`src/rtl/lc_mbus_bridge_fifo_pkg.sv`:
```
// Shared definitions for the LC <-> bus bridge: default widths, FSM encodings
// and FIFO entry sizing ({last, addr, data}).
package lc_mbus_bridge_fifo_pkg;

   localparam int LC_DATA_WIDTH = 32;
   localparam int LC_ADDR_WIDTH = 8;
   localparam int LC_TX_DEPTH   = 4;
   localparam int LC_RX_DEPTH   = 4;

   typedef enum logic [1:0] {
      TX_RSTWAIT = 2'd0,
      TX_IDLE    = 2'd1,
      TX_ACKH    = 2'd2
   } lc_tx_state_t;

   typedef enum logic [1:0] {
      RX_IDLE    = 2'd0,
      RX_REQH    = 2'd1,
      RX_ACKWAIT = 2'd2
   } lc_rx_state_t;

   function automatic int lc_entry_width(input int data_w, input int addr_w);
      return data_w + addr_w + 1;
   endfunction

endpackage

```
`src/rtl/lc_mbus_bridge_fifo_if.sv`:
```
// Signal bundle between the bridge (slave) and the LC plus bus TX/RX engines (master).
interface lc_mbus_bridge_fifo_if
   import lc_mbus_bridge_fifo_pkg::*;
#(
   parameter int DATA_WIDTH = LC_DATA_WIDTH,
   parameter int ADDR_WIDTH = LC_ADDR_WIDTH
);
   logic [DATA_WIDTH-1:0] DATA_FROM_LC;
   logic [ADDR_WIDTH-1:0] ADDR_FROM_LC;
   logic                  LAST_FROM_LC;
   logic                  REQ_FROM_LC;
   logic                  ACK_TO_LC;
   logic [DATA_WIDTH-1:0] DATA_TO_LC;
   logic [ADDR_WIDTH-1:0] ADDR_TO_LC;
   logic                  LAST_TO_LC;
   logic                  REQ_TO_LC;
   logic                  ACK_FROM_LC;
   logic                  REQ_TX;
   logic [DATA_WIDTH-1:0] TX_DATA;
   logic [ADDR_WIDTH-1:0] TX_ADDR;
   logic                  DATA_PENDING;
   logic                  TX_ACK;
   logic                  TX_FAIL;
   logic                  RX_VALID;
   logic [DATA_WIDTH-1:0] RX_DATA;
   logic [ADDR_WIDTH-1:0] RX_ADDR;
   logic                  RX_LAST;
   logic                  RX_OVERFLOW;

   modport slave (
      input  DATA_FROM_LC, ADDR_FROM_LC, LAST_FROM_LC, REQ_FROM_LC, ACK_FROM_LC,
             TX_ACK, TX_FAIL, RX_VALID, RX_DATA, RX_ADDR, RX_LAST,
      output ACK_TO_LC, DATA_TO_LC, ADDR_TO_LC, LAST_TO_LC, REQ_TO_LC,
             REQ_TX, TX_DATA, TX_ADDR, DATA_PENDING, RX_OVERFLOW
   );

   modport master (
      output DATA_FROM_LC, ADDR_FROM_LC, LAST_FROM_LC, REQ_FROM_LC, ACK_FROM_LC,
             TX_ACK, TX_FAIL, RX_VALID, RX_DATA, RX_ADDR, RX_LAST,
      input  ACK_TO_LC, DATA_TO_LC, ADDR_TO_LC, LAST_TO_LC, REQ_TO_LC,
             REQ_TX, TX_DATA, TX_ADDR, DATA_PENDING, RX_OVERFLOW
   );

endinterface

```
`src/rtl/lc_mbus_bridge_fifo_fifo.sv`:
```
// Synchronous FIFO with registered count and combinational head (zero when empty).
module lc_mbus_bridge_fifo_fifo #(
   parameter int WIDTH = 41,
   parameter int DEPTH = 4
)(
   input  logic                   i_clk,
   input  logic                   i_rst,
   input  logic                   i_push,
   input  logic [WIDTH-1:0]       i_data,
   input  logic                   i_pop,
   output logic [WIDTH-1:0]       o_head,
   output logic                   o_full,
   output logic [$clog2(DEPTH):0] o_count
);
   localparam int          AW       = $clog2(DEPTH);
   localparam logic [AW:0] FULL_CNT = (AW+1)'(DEPTH);

   logic [WIDTH-1:0] r_mem [DEPTH];
   logic [AW-1:0]    r_wr_ptr;
   logic [AW-1:0]    r_rd_ptr;
   logic [AW:0]      r_count;
   logic             w_empty;
   logic             w_push_ok;
   logic             w_pop_ok;

   assign w_empty   = (r_count == '0);
   assign o_full    = (r_count == FULL_CNT);
   assign w_push_ok = i_push && !o_full;
   assign w_pop_ok  = i_pop && !w_empty;
   assign o_count   = r_count;
   assign o_head    = w_empty ? '0 : r_mem[r_rd_ptr];

   always_ff @(posedge i_clk) begin
      if (w_push_ok) begin
         r_mem[r_wr_ptr] <= i_data;
      end
   end

   // Pointers are log2(DEPTH) wide and wrap naturally.
   always_ff @(posedge i_clk) begin
      if (i_rst) begin
         r_wr_ptr <= '0;
         r_rd_ptr <= '0;
         r_count  <= '0;
      end else begin
         if (w_push_ok) begin
            r_wr_ptr <= r_wr_ptr + 1'b1;
         end
         if (w_pop_ok) begin
            r_rd_ptr <= r_rd_ptr + 1'b1;
         end
         case ({w_push_ok, w_pop_ok})
            2'b10:   r_count <= r_count + 1'b1;
            2'b01:   r_count <= r_count - 1'b1;
            default: r_count <= r_count;
         endcase
      end
   end

endmodule

```
`src/rtl/lc_mbus_bridge_fifo.sv`:
```
// LC <-> bus bridge: 4-phase LC handshakes in both directions, TX/RX FIFOs,
// and flushing of a failed TX message up to its last word.
module lc_mbus_bridge_fifo
   import lc_mbus_bridge_fifo_pkg::*;
#(
   parameter int DATA_WIDTH = LC_DATA_WIDTH,
   parameter int ADDR_WIDTH = LC_ADDR_WIDTH,
   parameter int TX_DEPTH   = LC_TX_DEPTH,
   parameter int RX_DEPTH   = LC_RX_DEPTH
)(
   input logic                  CLK,
   input logic                  RESET,
   lc_mbus_bridge_fifo_if.slave bus_if
);
   localparam int ENTRY_W = lc_entry_width(DATA_WIDTH, ADDR_WIDTH);
   localparam int TX_CW   = $clog2(TX_DEPTH) + 1;
   localparam int RX_CW   = $clog2(RX_DEPTH) + 1;

   lc_tx_state_t          r_tx_state;
   lc_rx_state_t          r_rx_state;
   logic                  r_ack_to_lc;
   logic                  r_flush;
   logic                  r_req_to_lc;
   logic                  r_last_to_lc;
   logic                  r_rx_overflow;
   logic [DATA_WIDTH-1:0] r_data_to_lc;
   logic [ADDR_WIDTH-1:0] r_addr_to_lc;

   logic [ENTRY_W-1:0]    w_tx_wdata;
   logic [ENTRY_W-1:0]    w_tx_head;
   logic [ENTRY_W-1:0]    w_rx_wdata;
   logic [ENTRY_W-1:0]    w_rx_head;
   logic [TX_CW-1:0]      w_tx_count;
   logic [RX_CW-1:0]      w_rx_count;
   logic                  w_tx_push;
   logic                  w_tx_pop;
   logic                  w_tx_full;
   logic                  w_tx_empty;
   logic                  w_tx_head_last;
   logic                  w_req_tx;
   logic                  w_flush_pop;
   logic                  w_rx_push;
   logic                  w_rx_pop;
   logic                  w_rx_full;
   logic                  w_rx_avail;

   assign w_tx_wdata     = {bus_if.LAST_FROM_LC, bus_if.ADDR_FROM_LC, bus_if.DATA_FROM_LC};
   assign w_tx_empty     = (w_tx_count == '0);
   assign w_tx_head_last = w_tx_head[ENTRY_W-1];
   assign w_req_tx       = !w_tx_empty && !r_flush;
   assign w_tx_push      = (r_tx_state == TX_IDLE) && bus_if.REQ_FROM_LC && !w_tx_full;
   assign w_flush_pop    = r_flush && !w_tx_empty;
   // A simultaneous TX_FAIL suppresses the ACK pop so that head becomes the first flushed word.
   assign w_tx_pop       = w_flush_pop || (w_req_tx && bus_if.TX_ACK && !bus_if.TX_FAIL);

   assign w_rx_wdata = {bus_if.RX_LAST, bus_if.RX_ADDR, bus_if.RX_DATA};
   assign w_rx_push  = bus_if.RX_VALID && !w_rx_full;
   assign w_rx_pop   = (r_rx_state == RX_REQH) && bus_if.ACK_FROM_LC;
   assign w_rx_avail = (w_rx_count != '0);

   lc_mbus_bridge_fifo_fifo #(.WIDTH(ENTRY_W), .DEPTH(TX_DEPTH)) u_tx_fifo (
      .i_clk   (CLK),
      .i_rst   (RESET),
      .i_push  (w_tx_push),
      .i_data  (w_tx_wdata),
      .i_pop   (w_tx_pop),
      .o_head  (w_tx_head),
      .o_full  (w_tx_full),
      .o_count (w_tx_count)
   );

   lc_mbus_bridge_fifo_fifo #(.WIDTH(ENTRY_W), .DEPTH(RX_DEPTH)) u_rx_fifo (
      .i_clk   (CLK),
      .i_rst   (RESET),
      .i_push  (w_rx_push),
      .i_data  (w_rx_wdata),
      .i_pop   (w_rx_pop),
      .o_head  (w_rx_head),
      .o_full  (w_rx_full),
      .o_count (w_rx_count)
   );

   // RSTWAIT keeps a request that straddled reset from being written twice.
   always_ff @(posedge CLK) begin
      if (RESET) begin
         r_tx_state  <= TX_RSTWAIT;
         r_ack_to_lc <= 1'b0;
      end else begin
         case (r_tx_state)
            TX_RSTWAIT: begin
               r_ack_to_lc <= 1'b0;
               if (!bus_if.REQ_FROM_LC) begin
                  r_tx_state <= TX_IDLE;
               end
            end
            TX_IDLE: begin
               if (w_tx_push) begin
                  r_ack_to_lc <= 1'b1;
                  r_tx_state  <= TX_ACKH;
               end
            end
            TX_ACKH: begin
               if (!bus_if.REQ_FROM_LC) begin
                  r_ack_to_lc <= 1'b0;
                  r_tx_state  <= TX_IDLE;
               end
            end
            default: begin
               r_ack_to_lc <= 1'b0;
               r_tx_state  <= TX_RSTWAIT;
            end
         endcase
      end
   end

   // Flush stays armed across an empty FIFO until the failed message's last word is popped.
   always_ff @(posedge CLK) begin
      if (RESET) begin
         r_flush <= 1'b0;
      end else if (bus_if.TX_FAIL) begin
         r_flush <= 1'b1;
      end else if (w_flush_pop && w_tx_head_last) begin
         r_flush <= 1'b0;
      end
   end

   always_ff @(posedge CLK) begin
      if (RESET) begin
         r_rx_overflow <= 1'b0;
      end else if (bus_if.RX_VALID && w_rx_full) begin
         r_rx_overflow <= 1'b1;
      end
   end

   // IDLE also waits for ACK_FROM_LC low so a handshake cut by reset cannot complete a new word.
   always_ff @(posedge CLK) begin
      if (RESET) begin
         r_rx_state   <= RX_IDLE;
         r_req_to_lc  <= 1'b0;
         r_data_to_lc <= '0;
         r_addr_to_lc <= '0;
         r_last_to_lc <= 1'b0;
      end else begin
         case (r_rx_state)
            RX_IDLE: begin
               if (w_rx_avail && !bus_if.ACK_FROM_LC) begin
                  r_data_to_lc <= w_rx_head[DATA_WIDTH-1:0];
                  r_addr_to_lc <= w_rx_head[DATA_WIDTH +: ADDR_WIDTH];
                  r_last_to_lc <= w_rx_head[ENTRY_W-1];
                  r_req_to_lc  <= 1'b1;
                  r_rx_state   <= RX_REQH;
               end
            end
            RX_REQH: begin
               if (bus_if.ACK_FROM_LC) begin
                  r_req_to_lc <= 1'b0;
                  r_rx_state  <= RX_ACKWAIT;
               end
            end
            RX_ACKWAIT: begin
               if (!bus_if.ACK_FROM_LC) begin
                  r_rx_state <= RX_IDLE;
               end
            end
            default: begin
               r_req_to_lc <= 1'b0;
               r_rx_state  <= RX_IDLE;
            end
         endcase
      end
   end

   assign bus_if.ACK_TO_LC    = r_ack_to_lc;
   assign bus_if.REQ_TX       = w_req_tx;
   assign bus_if.TX_DATA      = w_tx_head[DATA_WIDTH-1:0];
   assign bus_if.TX_ADDR      = w_tx_head[DATA_WIDTH +: ADDR_WIDTH];
   assign bus_if.DATA_PENDING = !w_tx_empty && !w_tx_head_last;
   assign bus_if.REQ_TO_LC    = r_req_to_lc;
   assign bus_if.DATA_TO_LC   = r_data_to_lc;
   assign bus_if.ADDR_TO_LC   = r_addr_to_lc;
   assign bus_if.LAST_TO_LC   = r_last_to_lc;
   assign bus_if.RX_OVERFLOW  = r_rx_overflow;

endmodule

```
`src/flat_wrapper.sv`:
```
// flat-port wrapper written by rule: the top's interface ports become plain ports
module lc_mbus_bridge_fifo_flat import lc_mbus_bridge_fifo_pkg::*;
#(
   parameter int DATA_WIDTH = LC_DATA_WIDTH,
   parameter int ADDR_WIDTH = LC_ADDR_WIDTH,
   parameter int TX_DEPTH   = LC_TX_DEPTH,
   parameter int RX_DEPTH   = LC_RX_DEPTH
)
  (CLK, RESET, bus_if_DATA_FROM_LC, bus_if_ADDR_FROM_LC, bus_if_LAST_FROM_LC, bus_if_REQ_FROM_LC, bus_if_ACK_FROM_LC, bus_if_TX_ACK, bus_if_TX_FAIL, bus_if_RX_VALID, bus_if_RX_DATA, bus_if_RX_ADDR, bus_if_RX_LAST, bus_if_ACK_TO_LC, bus_if_DATA_TO_LC, bus_if_ADDR_TO_LC, bus_if_LAST_TO_LC, bus_if_REQ_TO_LC, bus_if_REQ_TX, bus_if_TX_DATA, bus_if_TX_ADDR, bus_if_DATA_PENDING, bus_if_RX_OVERFLOW);
  lc_mbus_bridge_fifo_if #(.DATA_WIDTH(DATA_WIDTH), .ADDR_WIDTH(ADDR_WIDTH)) bus_if_i ();
  input logic CLK;
  input logic RESET;
  input wire logic [$bits(bus_if_i.DATA_FROM_LC)-1:0] bus_if_DATA_FROM_LC;
  input wire logic [$bits(bus_if_i.ADDR_FROM_LC)-1:0] bus_if_ADDR_FROM_LC;
  input wire logic [$bits(bus_if_i.LAST_FROM_LC)-1:0] bus_if_LAST_FROM_LC;
  input wire logic [$bits(bus_if_i.REQ_FROM_LC)-1:0] bus_if_REQ_FROM_LC;
  input wire logic [$bits(bus_if_i.ACK_FROM_LC)-1:0] bus_if_ACK_FROM_LC;
  input wire logic [$bits(bus_if_i.TX_ACK)-1:0] bus_if_TX_ACK;
  input wire logic [$bits(bus_if_i.TX_FAIL)-1:0] bus_if_TX_FAIL;
  input wire logic [$bits(bus_if_i.RX_VALID)-1:0] bus_if_RX_VALID;
  input wire logic [$bits(bus_if_i.RX_DATA)-1:0] bus_if_RX_DATA;
  input wire logic [$bits(bus_if_i.RX_ADDR)-1:0] bus_if_RX_ADDR;
  input wire logic [$bits(bus_if_i.RX_LAST)-1:0] bus_if_RX_LAST;
  output wire logic [$bits(bus_if_i.ACK_TO_LC)-1:0] bus_if_ACK_TO_LC;
  output wire logic [$bits(bus_if_i.DATA_TO_LC)-1:0] bus_if_DATA_TO_LC;
  output wire logic [$bits(bus_if_i.ADDR_TO_LC)-1:0] bus_if_ADDR_TO_LC;
  output wire logic [$bits(bus_if_i.LAST_TO_LC)-1:0] bus_if_LAST_TO_LC;
  output wire logic [$bits(bus_if_i.REQ_TO_LC)-1:0] bus_if_REQ_TO_LC;
  output wire logic [$bits(bus_if_i.REQ_TX)-1:0] bus_if_REQ_TX;
  output wire logic [$bits(bus_if_i.TX_DATA)-1:0] bus_if_TX_DATA;
  output wire logic [$bits(bus_if_i.TX_ADDR)-1:0] bus_if_TX_ADDR;
  output wire logic [$bits(bus_if_i.DATA_PENDING)-1:0] bus_if_DATA_PENDING;
  output wire logic [$bits(bus_if_i.RX_OVERFLOW)-1:0] bus_if_RX_OVERFLOW;
  assign bus_if_i.DATA_FROM_LC = bus_if_DATA_FROM_LC;
  assign bus_if_i.ADDR_FROM_LC = bus_if_ADDR_FROM_LC;
  assign bus_if_i.LAST_FROM_LC = bus_if_LAST_FROM_LC;
  assign bus_if_i.REQ_FROM_LC = bus_if_REQ_FROM_LC;
  assign bus_if_i.ACK_FROM_LC = bus_if_ACK_FROM_LC;
  assign bus_if_i.TX_ACK = bus_if_TX_ACK;
  assign bus_if_i.TX_FAIL = bus_if_TX_FAIL;
  assign bus_if_i.RX_VALID = bus_if_RX_VALID;
  assign bus_if_i.RX_DATA = bus_if_RX_DATA;
  assign bus_if_i.RX_ADDR = bus_if_RX_ADDR;
  assign bus_if_i.RX_LAST = bus_if_RX_LAST;
  assign bus_if_ACK_TO_LC = bus_if_i.ACK_TO_LC;
  assign bus_if_DATA_TO_LC = bus_if_i.DATA_TO_LC;
  assign bus_if_ADDR_TO_LC = bus_if_i.ADDR_TO_LC;
  assign bus_if_LAST_TO_LC = bus_if_i.LAST_TO_LC;
  assign bus_if_REQ_TO_LC = bus_if_i.REQ_TO_LC;
  assign bus_if_REQ_TX = bus_if_i.REQ_TX;
  assign bus_if_TX_DATA = bus_if_i.TX_DATA;
  assign bus_if_TX_ADDR = bus_if_i.TX_ADDR;
  assign bus_if_DATA_PENDING = bus_if_i.DATA_PENDING;
  assign bus_if_RX_OVERFLOW = bus_if_i.RX_OVERFLOW;
  lc_mbus_bridge_fifo #(.DATA_WIDTH(DATA_WIDTH), .ADDR_WIDTH(ADDR_WIDTH), .TX_DEPTH(TX_DEPTH), .RX_DEPTH(RX_DEPTH)) u_core (.CLK(CLK), .RESET(RESET), .bus_if(bus_if_i));
endmodule
```
`config.mk`:
```
export PLATFORM = ihp-sg13g2
export DESIGN_NAME = lc_mbus_bridge_fifo_flat
export DESIGN_NICKNAME = d
export VERILOG_FILES = /design/src/rtl/lc_mbus_bridge_fifo_pkg.sv /design/src/rtl/lc_mbus_bridge_fifo_if.sv /design/src/rtl/lc_mbus_bridge_fifo_fifo.sv /design/src/rtl/lc_mbus_bridge_fifo.sv /design/src/flat_wrapper.sv
export SDC_FILE = /design/constraint.sdc
export NUM_CORES = 1
export LEC_CHECK = 0
export ABC_AREA = 1
export BUFFER_PORTS_ARGS = -buffer_cell sg13g2_buf_2
export CAP_MARGIN = 0
export CORE_ASPECT_RATIO = 0.8
export CORE_MARGIN = 22
export CORE_UTILIZATION = 55
export DETAILED_ROUTE_END_ITERATION = 10
export GPL_TIMING_DRIVEN = 0
export PLACE_DENSITY = 0.85
export SYNTH_ARGS = -nofsm -noshare
export SYNTH_HDL_FRONTEND = slang
export SYNTH_SLANG_ARGS = --single-unit
```
`constraint.sdc`:
```
create_clock -name CLK -period 1.75 [get_ports CLK]
set_clock_uncertainty 0.1 [all_clocks]
set_input_delay 0.35 -clock CLK [delete_from_list [all_inputs] [get_ports CLK]]
set_output_delay 0.35 -clock CLK [all_outputs]
set_load 0.01 [all_outputs]
```
# Word level (Yosys, flattened, before mapping)
# Memory sizes are Yosys's and may differ from the RTL's. A register that Yosys moved wholly into a read port is not among the register bits.
# Cells that the tools add are included.
op_classes:
  addsub: 8
  n_mul: 0
  div_mod_pow: 0
  n_lt_le_gt_ge: 0
  eq_ne: 16
  shift: 0
  muxes: 24
  bitwise: 1
  n_reduce_logical: 39
op_table:
  columns: ["cell", "n"]
  rows:
  - ["$mux 41", 1]
  - ["$logic_and 1x1->1", 16]
  - ["$mux 2", 7]
  - ["$pmux 3 s2", 2]
  - ["$mux 1", 10]
  - ["$ne 2x2->1 const B", 5]
  - ["$add 2x1->2 const B", 4]
  - ["$eq 2x1->1 const B", 4]
  - ["$eq 2x2->1 const B", 4]
  - ["$logic_not 1->1", 8]
  - ["$add 3x1->3 const B", 2]
  - ["$eq 3x3->1 const B", 2]
  - ["$logic_not 3->1", 2]
  - ["$pmux 2 s3", 1]
  - ["$reduce_and 2->1", 3]
  - ["$reduce_and 3->1", 2]
  - ["$reduce_bool 2->1", 3]
  - ["$sub 3x1->3 const B", 2]
  - ["$logic_not 2->1", 2]
  - ["$pmux 2 s2", 1]
  - ["$pmux 1 s3", 1]
  - ["$reduce_bool 3->1", 1]
  - ["$ne 2x1->1 const B", 1]
  - ["$pmux 1 s2", 1]
  - ["3 further kinds", 3]
totals:
  regBits: 22
  latchBits: 0
  mem_bits_rw: 328
  mem_bits_ro: 0
  in_bits: 89
  elab_cells: 102
  n_memories: 2
memory_table:
  columns: ["name", "depth", "width", "read_ports", "rd_clocked_by_memory_dff", "write_ports", "line", "rtl"]
  rows:
  - ["u_core.u_rx_fifo.r_mem", 4, 41, 1, 1, 1, "lc_mbus_bridge_fifo_fifo.sv:18", "logic [WIDTH-1:0] r_mem [DEPTH];"]
  - ["u_core.u_tx_fifo.r_mem", 4, 41, 1, 1, 1, "lc_mbus_bridge_fifo_fifo.sv:18", null]

# Longest topological paths before layout
# Gate-level depths: netlist of run 1.
depth:
  depth_word: 9
  mapped_depth: 10

# Hierarchy
# A second synthesis of run 1 with hierarchy kept.
unflattened:
  hier_cells: 2221
  hier_area_um2: 34814.7
modules_own_cells:
  columns: ["module", "n_inst", "cells_each", "area_per_inst_um2", "seq_area_each_um2"]
  rows:
  - ["lc_mbus_bridge_fifo_fifo at u_core.u_tx_fifo", 1, 953, 15279.1, 8475.1]
  - ["lc_mbus_bridge_fifo_fifo at u_core.u_rx_fifo", 1, 951, 15008.7, 8475.1]
  - ["lc_mbus_bridge_fifo", 1, 317, 4526.9, 2400.5]

# Worst setup path after synthesis of run 1
# Ideal clock, no wire load.
synth_path:
  path_type: "register to output"
  from: "reg with a tool-made name"
  to: "out bus_if_TX_ADDR[0]"
  arrival_time_ps: 769
  required_ps: 1300
  path_slack_ps: 531
  stages_incl_launch_ff: 7
  n_path_buf: 3
  path_cell_list: "dfrbpq_1 -> buf_2 -> inv_1 -> buf_2 -> buf_1 -> o21ai_1 -> a21oi_1"
synth_lines:
  columns: ["element", "line", "rtl"]
  rows:
  - ["end, declared", "flat_wrapper.sv:31", "output wire logic [$bits(bus_if_i.TX_ADDR)-1:0] bus_if_TX_ADDR;"]

==> impl_metrics.yaml, run 1 <==
synthesis:
  netlist_instances: 1978
  synth_sequential_area_ratio_pct: 58.0
  synth.cell_area_mm2: 0.0332
  post_synth.cell_area_avg_um2: 16.8
  yosysWarnings: 1
  yosys_register_bits: 393
  yosysUniqueCellTypes: 26
detailed_routing:
  postRouteAntennaNets: 0
  drt_pass1_iterations: 4
  wire_per_inst_um: 29.1
  wirelength_um: 80500
  vias: 16300
  drc: 0
  drtIter0Drc: 1198
  detail_route.vias_per_cell: 5.89
floorplan:
  core.rowCount: 57
  floorplan.core_area_mm2: 0.0592
  initial_core_util_pct: 56.1
  fp.dieArea_mm2: 0.0840
  chipWidth_um: 319
  boundaryPins: 175
  dieHeight_um: 264
  tap_cells: 0
sta:
  max-slew-margin-rel_pct: 88.7
  setup_viol: 25
  timing.final.crit_period_ns: 1.82
  hold_viol: 0
  hold_slack_ns: 0.0708
  max_freq_ghz: 0.548
  worst-slew-pin-transition_ns: 0.283
  post-route-worst-setup-slack_ns: -0.0737
  fanout_violations: 0
  rsz0062_at_grt: "yes"
  slew_violations: 0
  min_period_over_period_pct: 104
finish:
  antennaDiodeCount: 0
  n_fill_cell: 2478
  design.final.nets: 2847
  layout_overhead_on_the_synthesized_area_pct: 28.8
  layout.cell_area.non_filler_mm2: 0.0427
  stdcell_count: 2764
  post_route_cells_drive_above_1_share_pct: 17.3
setup_path:
  timing_worst_setup_path_type: "reg -> out"
  cp_cell_sequence: "buf_8 > inv_8 > buf_16 > buf_16 > buf_16 > buf_16 > nand2b_1 > nand3_1 > a21oi_2 > buf_2"
  critPathMaxStageDelay_ns: 0.19
  worst_path_max_delay_cell: "sg13g2_dfrbpq_2"
  crit_fanout: 8
  critPathBufInv: 7
  worst_path_most_repeated_cell: "sg13g2_buf_16"
  timing.critical_path.max_delay_family: "buffers and inverters"
  endpoint_kind: "output pin"
  worst_ep_arrival_time_ns: 1.37
  critical_path.startpoint_type: "flop"
  worst-endpoint-required_ns: 1.30
grt:
  grt_max_degree: 9
  track_usage_pct: 11.9
  number_of_antenna_violations_at_the_first_check_in_global_routing: 0
  globalRouteOverflowTotal: 0
  via_count_of_the_first_global_routing_pass: 16300
  grt_pass1_wl_um: 118000
cts:
  numClockSinks: 393
  postCtsHoldBufs: 0
  htree_levels: 3
  tritoncts.num_buffers: 59
  clk_transition_reported_paths_ns: 0.03
  worst_skew_pair.late_latency_ns: 0.35
  cts_root_buffer: "sg13g2_buf_8"
  max-clock-path-buffers: 3
  tritoncts: "built"
power:
  vdd_drop_max_v: 0.0129
  switchingPower_mw: 6.43
  total_leakage_power_nw: 1360
  p_per_area_mw_per_mm2: 681
  share_comb_of_total_power_pct: 20.0
  clock_power_share_pct: 26.6
  power_report.internal_total_mw: 22.7
  power.share.switching_pct: 22.1
  p_total_mw: 29.1
  sequentialPowerShare_pct: 53.4
run:
  max-cap-violations: 0
outcome:
  violations_in_the_final_reports: "negative setup slack"
  status: "complete, but fails checks"
hold_path:
  hp-class: "in -> reg"
placement:
  io_port_bufs: 173
  placement.cell_area_mm2: 0.0386
  place.gp.congestion: 0.542
  place.detailed.instances: 2684
  pre_cts_slack_ns: -0.351
  post-dp-hpwl_um: 58000
## worst paths after layout
kind / startpoint / endpoint / cells after the start / slack [ns]
worst min register to register: u_core.u_rx_fifo.r_mem[3][1] / u_core.u_rx_fifo.r_mem[3][1] / 2 / 0.18
worst min-delay path: RESET / u_core.bus_if.ACK_TO_LC / 2 / 0.07
worst max register to register: u_core.u_tx_fifo.o_count[0] / u_core.u_tx_fifo.r_mem[0][13] / 11 / 0.08
worst max-delay path: flop / bus_if_TX_DATA[17] / 10 / -0.07
## logic make-up after synthesis
group           count (synthesis)  share of synthesized area [%]
compound gates                633                           17.5
simple gates                  575                           13.8
flops                         393                           58.0
buf+inv                       331                           8.28
mux                            41                           2.24
xor+xnor                        4                          0.175
other cells                     1                         0.0219
## worst register-to-register path, delay by kind of cell, from the launching register on
family / cells / stage delay [ns]
AO/OA/AOI/OAI: 1 / 0.08
flip-flops: 1 / 0.22
AND/OR/NAND/NOR: 6 / 0.48
buffers and inverters: 4 / 0.64
## placed cells by master, fill, tap and decap left out, types with 2 or more instances in the layout
cell type,count
sg13g2_nand2b_1,122
sg13g2_o21ai_1,414
sg13g2_tiehi,393
sg13g2_buf_8,41
sg13g2_a22oi_1,41
sg13g2_mux2_1,41
sg13g2_inv_1,186
sg13g2_nor3_1,7
sg13g2_a21oi_1,140
sg13g2_buf_2,243
sg13g2_nor2_2,6
sg13g2_nand2_1,357
sg13g2_nor2b_1,3
sg13g2_xor2_1,2
sg13g2_buf_1,111
sg13g2_inv_2,4
sg13g2_buf_4,68
sg13g2_xnor2_1,2
sg13g2_buf_16,71
sg13g2_nor2_1,17
sg13g2_nand3_1,56
sg13g2_a21oi_2,38
sg13g2_nand2_2,2
sg13g2_dfrbpq_1,392
## per-stage QoR
stage                     TNS [ns]  utilization [%]
after global routing         -4.54             72.3
after global placement           0             63.6
after floorplan                  0                -
final                       -0.565             72.3
after detailed placement    -16.28             65.3
after CTS                    -1.30             71.4
## synthesized netlist by cell type, drive strengths merged
cell | instances | share of area, %
nor2b | 4 | 0.12
nand2b | 122 | 3.3
nand3 | 56 | 1.5
nand3b | 1 | 0.038
buf | 141 | 5.1
nor3 | 8 | 0.22
nand2 | 359 | 7.9
xor2 | 2 | 0.087
dfrbpq | 393 | 58
tiehi | 1 | 0.022
a21oi | 178 | 4.9
a22oi | 41 | 1.3
xnor2 | 2 | 0.087
mux2 | 41 | 2.2
and3 | 1 | 0.038
nor4 | 1 | 0.033
inv | 190 | 3.1
o21ai | 414 | 11
nor2 | 23 | 0.57
## per-layer routing
metal | vias up | global-route usage, % | routed length, µm
Metal1 | 8016 | - | -
Metal2 | 7496 | 28.5 | 39400
Metal3 | 750 | 19.6 | 35900
Metal4 | 12 | 0.656 | 5130
Metal5 | - | 0 | 93
## sequential cells by signal, summed over array words and instances, names as in the netlist, 2 cells and up, named ones only
register	flops
u_core.bus_if.ADDR_TO_LC	8
u_core.bus_if.DATA_TO_LC	32
u_core.r_rx_state	2
u_core.r_tx_state	2
u_core.u_rx_fifo.o_count	3
u_core.u_rx_fifo.r_mem	164
u_core.u_rx_fifo.r_rd_ptr	2
u_core.u_rx_fifo.r_wr_ptr	2
u_core.u_tx_fifo.o_count	3
u_core.u_tx_fifo.r_mem	164
u_core.u_tx_fifo.r_rd_ptr	2
u_core.u_tx_fifo.r_wr_ptr	2
## layout make-up
| type | count | area [µm²] | share of cell area, % |
|---|---|---|---|
| clock inverters | 1 | 5.44 | 0.0127 |
| repair buffers | 329 | 3450 | 8.07 |
| tie cells | 393 | 2850 | 6.67 |
| multi-input cells | 1253 | 11400 | 26.7 |
| flip-flops and latches | 393 | 19300 | 45.0 |
| inverters | 190 | 1050 | 2.47 |
| clock buffers | 66 | 2800 | 6.54 |
| plain buffers | 139 | 1940 | 4.53 |
## power by group through the flow
stage	logic (mW)	registers, mW	clock network, mW
after floorplan	2.91	15.4	0
after global placement	4.18	15.5	0
after detailed placement	4.57	15.6	0
after CTS	5.29	15.5	7.73
after global routing	6.32	15.7	8.04
final	5.82	15.6	7.76
## timing repair
item | 4_1_cts | 5_1_grt
setup buffers | 9 | 6
pin swaps | 28 | 31
resized for setup | 122 | 88
setup endpoints to repair | 143 | 238
No activity file was read; power rests on OpenSTA's default activity.
==> run 2: changes to the inputs <==
Settings changed: CELL_PAD_IN_SITES_DETAIL_PLACEMENT set to 1, CELL_PAD_IN_SITES_GLOBAL_PLACEMENT set to 1, CORE_UTILIZATION 55 to 30, PLACE_DENSITY 0.85 to 0.63.
==> impl_metrics.yaml, run 2 (same netlist as run 1, synthesis figures left out) <==
cts:
  tritoncts: "built"
  htree_levels: 3
  tritoncts.num_buffers: 59
  cts_root_buffer: "sg13g2_buf_16"
  numClockSinks: 393
  clk_transition_reported_paths_ns: 0.03
  max-clock-path-buffers: 3
  worst_skew_pair.late_latency_ns: 0.29
placement:
  place.detailed.instances: 2684
  post-dp-hpwl_um: 67200
  io_port_bufs: 173
  placement.cell_area_mm2: 0.0386
  place.gp.congestion: 0.483
setup_path:
  critical_path.startpoint_type: "flop"
  crit_fanout: 8
  worst-endpoint-required_ns: 1.30
  timing_worst_setup_path_type: "reg -> out"
  worst_ep_arrival_time_ns: 1.31
  endpoint_kind: "output pin"
floorplan:
  core.rowCount: 78
  dieHeight_um: 342
  chipWidth_um: 416
  fp.dieArea_mm2: 0.142
  boundaryPins: 175
  initial_core_util_pct: 30.3
  floorplan.core_area_mm2: 0.110
  tap_cells: 0
detailed_routing:
  wire_per_inst_um: 31.5
  detail_route.vias_per_cell: 5.52
  total_metal3_wirelength_after_detailed_routing_um: 39400
  wirelength_um: 86800
  postRouteAntennaNets: 0
  drt_pass1_iterations: 4
  vias: 15200
  drtIter0Drc: 606
  metal2_length_um: 46600
  drc: 0
  metal4_length_um: 927
sta:
  hold_viol: 0
  post-route-worst-setup-slack_ns: -0.00970
  hold_slack_ns: 0.128
  worst-slew-pin-transition_ns: 0.291
  setup_viol: 7
  fanout_violations: 0
  timing.final.crit_period_ns: 1.76
  rsz0062_at_grt: "yes"
  max_freq_ghz: 0.568
  min_period_over_period_pct: 101
  slew_violations: 0
  setup_total_negative_slack_ns: -0.0347
  max-slew-margin-rel_pct: 88.4
power:
  share_comb_of_total_power_pct: 19.5
  total_leakage_power_nw: 4190
  vdd_drop_max_v: 0.0117
  sequentialPowerShare_pct: 52.3
  p_per_area_mw_per_mm2: 692
  switchingPower_mw: 6.55
  power.share.switching_pct: 22.1
  p_total_mw: 29.6
  power_report.internal_total_mw: 23.1
  clock_power_share_pct: 28.2
finish:
  layout.cell_area.non_filler_mm2: 0.0428
  layout_overhead_on_the_synthesized_area_pct: 29.1
  design.final.nets: 2841
  final_common_cell: "sg13g2_o21ai_1"
  post_route_cells_drive_above_1_share_pct: 17.2
  antennaDiodeCount: 0
  most-common-layout-cells: "sg13g2_o21ai_1 (414), sg13g2_tiehi (393), sg13g2_dfrbpq_1 (392), sg13g2_nand2_1 (357), sg13g2_buf_2 (253)"
  stdcell_count: 2758
grt:
  track_usage_pct: 7.91
  via_count_of_the_first_global_routing_pass: 16800
  globalRouteOverflowTotal: 0
  number_of_antenna_violations_at_the_first_check_in_global_routing: 0
  grt_max_degree: 9
  grt_pass1_wl_um: 129000
outcome:
  status: "complete, but fails checks"
  violations_in_the_final_reports: "negative setup slack"
hold_path:
  hp-class: "in -> reg"
run:
  max-cap-violations: 0
==> run 2: cell types whose count changed in the layout (fill, tap and decap cells not counted), sizes merged <==
cell and change:
buf -6
==> run 2: per-layer routing <==
metal,vias to the layer above,share of wire (%),global-route usage [%]
Metal5,-,0,0
Metal4,0,1.1,0
Metal3,139,45,13.2
Metal2,7073,54,18.9
Metal1,7999,-,-
==> run 2: cell type report <==
cell class | count | area (µm²)
Tie cell | 393 | 2850
Multi-Input combinational cell | 1253 | 11300
Clock buffer | 66 | 2990
Buffer | 138 | 1940
Clock inverter | 1 | 5.44
Timing Repair Buffer | 324 | 3410
Fill cell | 7628 | 66700
Inverter | 190 | 1050
Sequential cell | 393 | 19300
==> run 2: worst paths after layout <==
| check | cells after the start | from | slack, ns | to |
|---|---|---|---|---|
| setup reg to reg | 11 | u_core.u_tx_fifo.o_count[1] | 0.12 | u_core.u_tx_fifo.r_mem[1][17] |
| hold reg to reg | 2 | u_core.u_tx_fifo.r_mem[0][3] | 0.18 | u_core.u_tx_fifo.r_mem[0][3] |
| setup / recovery | 8 | flop | -0.01 | bus_if_TX_DATA[0] |
| hold / removal | 2 | RESET | 0.13 | u_core.bus_if.ACK_TO_LC |
==> run 2: power by group through the flow <==
stage | clock, mW | combinational, mW | sequential (mW)
finish | 8.36 | 5.77 | 15.5
global route | 8.79 | 6.39 | 15.6
CTS | 8.43 | 5.63 | 15.5
detailed placement | 0 | 4.79 | 15.6
global placement | 0 | 4.39 | 15.5
floorplan | 0 | 2.91 | 15.4
==> run 2: worst max-delay path, stage by stage (launching register included) <==
cell	delay, ns
sg13g2_dfrbpq_2	0.20
sg13g2_buf_8	0.09
sg13g2_inv_8	0.03
sg13g2_buf_2	0.13
sg13g2_buf_8	0.12
sg13g2_a21oi_1	0.11
sg13g2_o21ai_1	0.10
sg13g2_a21oi_2	0.12
sg13g2_buf_2	0.12
==> run 2: repair_timing <==
item                                    in CTS  in global routing
setup buffers                                5                  5
pin swaps                                   40                 31
gates resized for setup                    150                 60
endpoints found under the setup margin     209                297
hold buffers                                 0                  0
==> run 2: per-stage QoR <==
step,utilization [%],setup WS (ns)
CTS,38.9,-0.0835
global route,39.1,-0.165
floorplan,-,0.531
finish,39.1,-0.00970
detailed placement,35.3,-0.490
global placement,34.3,0.0170
==> run 3: changes to the inputs <==
Settings changed: CORE_ASPECT_RATIO 0.8 to not set.
==> impl_metrics.yaml, run 3 (same netlist as run 1, synthesis figures left out) <==
power:
  total_leakage_power_nw: 4180
  p_total_mw: 29.5
  p_per_area_mw_per_mm2: 691
  vdd_drop_max_v: 0.00923
sta:
  timing.final.crit_period_ns: 1.81
  setup_viol: 19
  slew_violations: 0
  fanout_violations: 0
  min_period_over_period_pct: 104
  hold_slack_ns: 0.0918
  rsz0062_at_grt: "yes"
  post-route-worst-setup-slack_ns: -0.0636
  max-slew-margin-rel_pct: 89.3
  hold_viol: 0
  max_freq_ghz: 0.551
  setup_total_negative_slack_ns: -0.518
  worst-slew-pin-transition_ns: 0.268
finish:
  post-route-util_pct: 39.1
  design.final.nets: 2843
  final_common_cell: "sg13g2_o21ai_1"
  n_fill_cell: 7617
  layout_overhead_on_the_synthesized_area_pct: 28.7
  post_route_cells_drive_above_1_share_pct: 17.3
  most-common-layout-cells: "sg13g2_o21ai_1 (414), sg13g2_tiehi (393), sg13g2_dfrbpq_1 (392), sg13g2_nand2_1 (357), sg13g2_buf_2 (254)"
  register_area_mm2: 0.0193
  multi_input_comb_area_mm2: 0.0113
  antennaDiodeCount: 0
detailed_routing:
  detail_route.vias_per_cell: 5.61
  drt_pass1_iterations: 4
  total_metal3_wirelength_after_detailed_routing_um: 37600
  wirelength_um: 88000
  vias: 15500
  highest-signal-layer: "Metal5"
  drtIter0Drc: 652
  drc: 0
  wire_per_inst_um: 31.9
  metal2_length_um: 48800
  postRouteAntennaNets: 0
  metal4_length_um: 1640
floorplan:
  fp.dieArea_mm2: 0.142
  dieHeight_um: 377
  chipWidth_um: 377
  tap_cells: 0
  floorplan.core_area_mm2: 0.109
  boundaryPins: 175
  initial_core_util_pct: 30.4
  core.rowCount: 87
cts:
  tritoncts: "built"
  clk_transition_reported_paths_ns: 0.02
  tritoncts.num_buffers: 59
  numClockSinks: 393
  htree_levels: 3
  worst_skew_pair.late_latency_ns: 0.30
  max-clock-path-buffers: 3
  cts_root_buffer: "sg13g2_buf_16"
outcome:
  status: "complete, but fails checks"
  violations_in_the_final_reports: "negative setup slack"
setup_path:
  worst_ep_arrival_time_ns: 1.36
  worst-endpoint-required_ns: 1.30
  endpoint_kind: "output pin"
  critPathMaxStageDelay_ns: 0.21
  crit_fanout: 8
  critical_path.startpoint_type: "flop"
  worst_path_max_delay_cell: "sg13g2_dfrbpq_2"
  critPathBufInv: 7
  timing.critical_path.max_delay_family: "buffers and inverters"
  timing_worst_setup_path_type: "reg -> out"
  cp_cell_sequence: "buf_8 > inv_8 > buf_16 > buf_16 > buf_2 > buf_8 > o21ai_1 > a21oi_1 > buf_2"
placement:
  post-dp-hpwl_um: 68500
  io_port_bufs: 173
  place.gp.congestion: 0.516
  pre_cts_slack_ns: -0.578
grt:
  number_of_antenna_violations_at_the_first_check_in_global_routing: 0
  grt_pass1_wl_um: 130000
  via_count_of_the_first_global_routing_pass: 16700
  track_usage_pct: 7.98
  globalRouteOverflowTotal: 0
  grt_max_degree: 9
run:
  max-cap-violations: 0
hold_path:
  hp-class: "in -> reg"
-- run 3: cell count changes in the layout (fill, tap and decap cells not counted) --
cell,before,now
sg13g2_nor2_2,6,7
sg13g2_nor2_1,17,16
sg13g2_buf_4,67,75
sg13g2_buf_1,94,95
sg13g2_inv_2,3,4
sg13g2_inv_1,187,186
sg13g2_buf_16,78,75
sg13g2_buf_2,253,254
sg13g2_buf_8,36,31
-- run 3: layer usage --
layer | up-vias | global-route usage (%)
Metal1 | 8035 | -
Metal2 | 7239 | 20.0
Metal3 | 219 | 12.6
Metal4 | 3 | 0.0920
Metal5 | - | 0
-- run 3: metrics by stage --
step	area, µm²	std cells
final	42700	2760
after global routing	42700	2760
after CTS	42500	2760
after detailed placement	38600	2684
after global placement	37600	2543
after floorplan	36000	2370
-- run 3: final timing paths --
path / slack, ns / from / to / cells after the start
min: 0.09 / RESET / u_core.bus_if.ACK_TO_LC / 2
max: -0.06 / flop / bus_if_TX_DATA[15] / 9
min reg2reg: 0.18 / u_core.u_rx_fifo.r_mem[3][3] / u_core.u_rx_fifo.r_mem[3][3] / 2
max reg2reg: 0.15 / u_core.u_tx_fifo.o_count[0] / u_core.u_tx_fifo.r_mem[3][6] / 12
-- run 3: repair_timing --
item	CTS	global route
setup endpoints to repair	227	300
cloned	0	0
setup buffers	10	3
gates resized for setup	135	75
hold buffers	0	0
pin swaps	36	32
-- run 3: area by class of cell --
class / count / share of cell area (%)
flip-flops and latches: 393 / 45.1
multi-input cells: 1253 / 26.5
repair buffers: 327 / 7.79
clock buffers: 66 / 7.01
tie cells: 393 / 6.68
plain buffers: 137 / 4.44
inverters: 190 / 2.47
clock inverters: 1 / 0.0127
-- run 3: where the power goes --
group / switching [mW] / internal (mW)
logic: 3.04 / 2.64
clock network: 2.84 / 5.48
registers: 0.643 / 14.9
total: 6.52 / 23.0
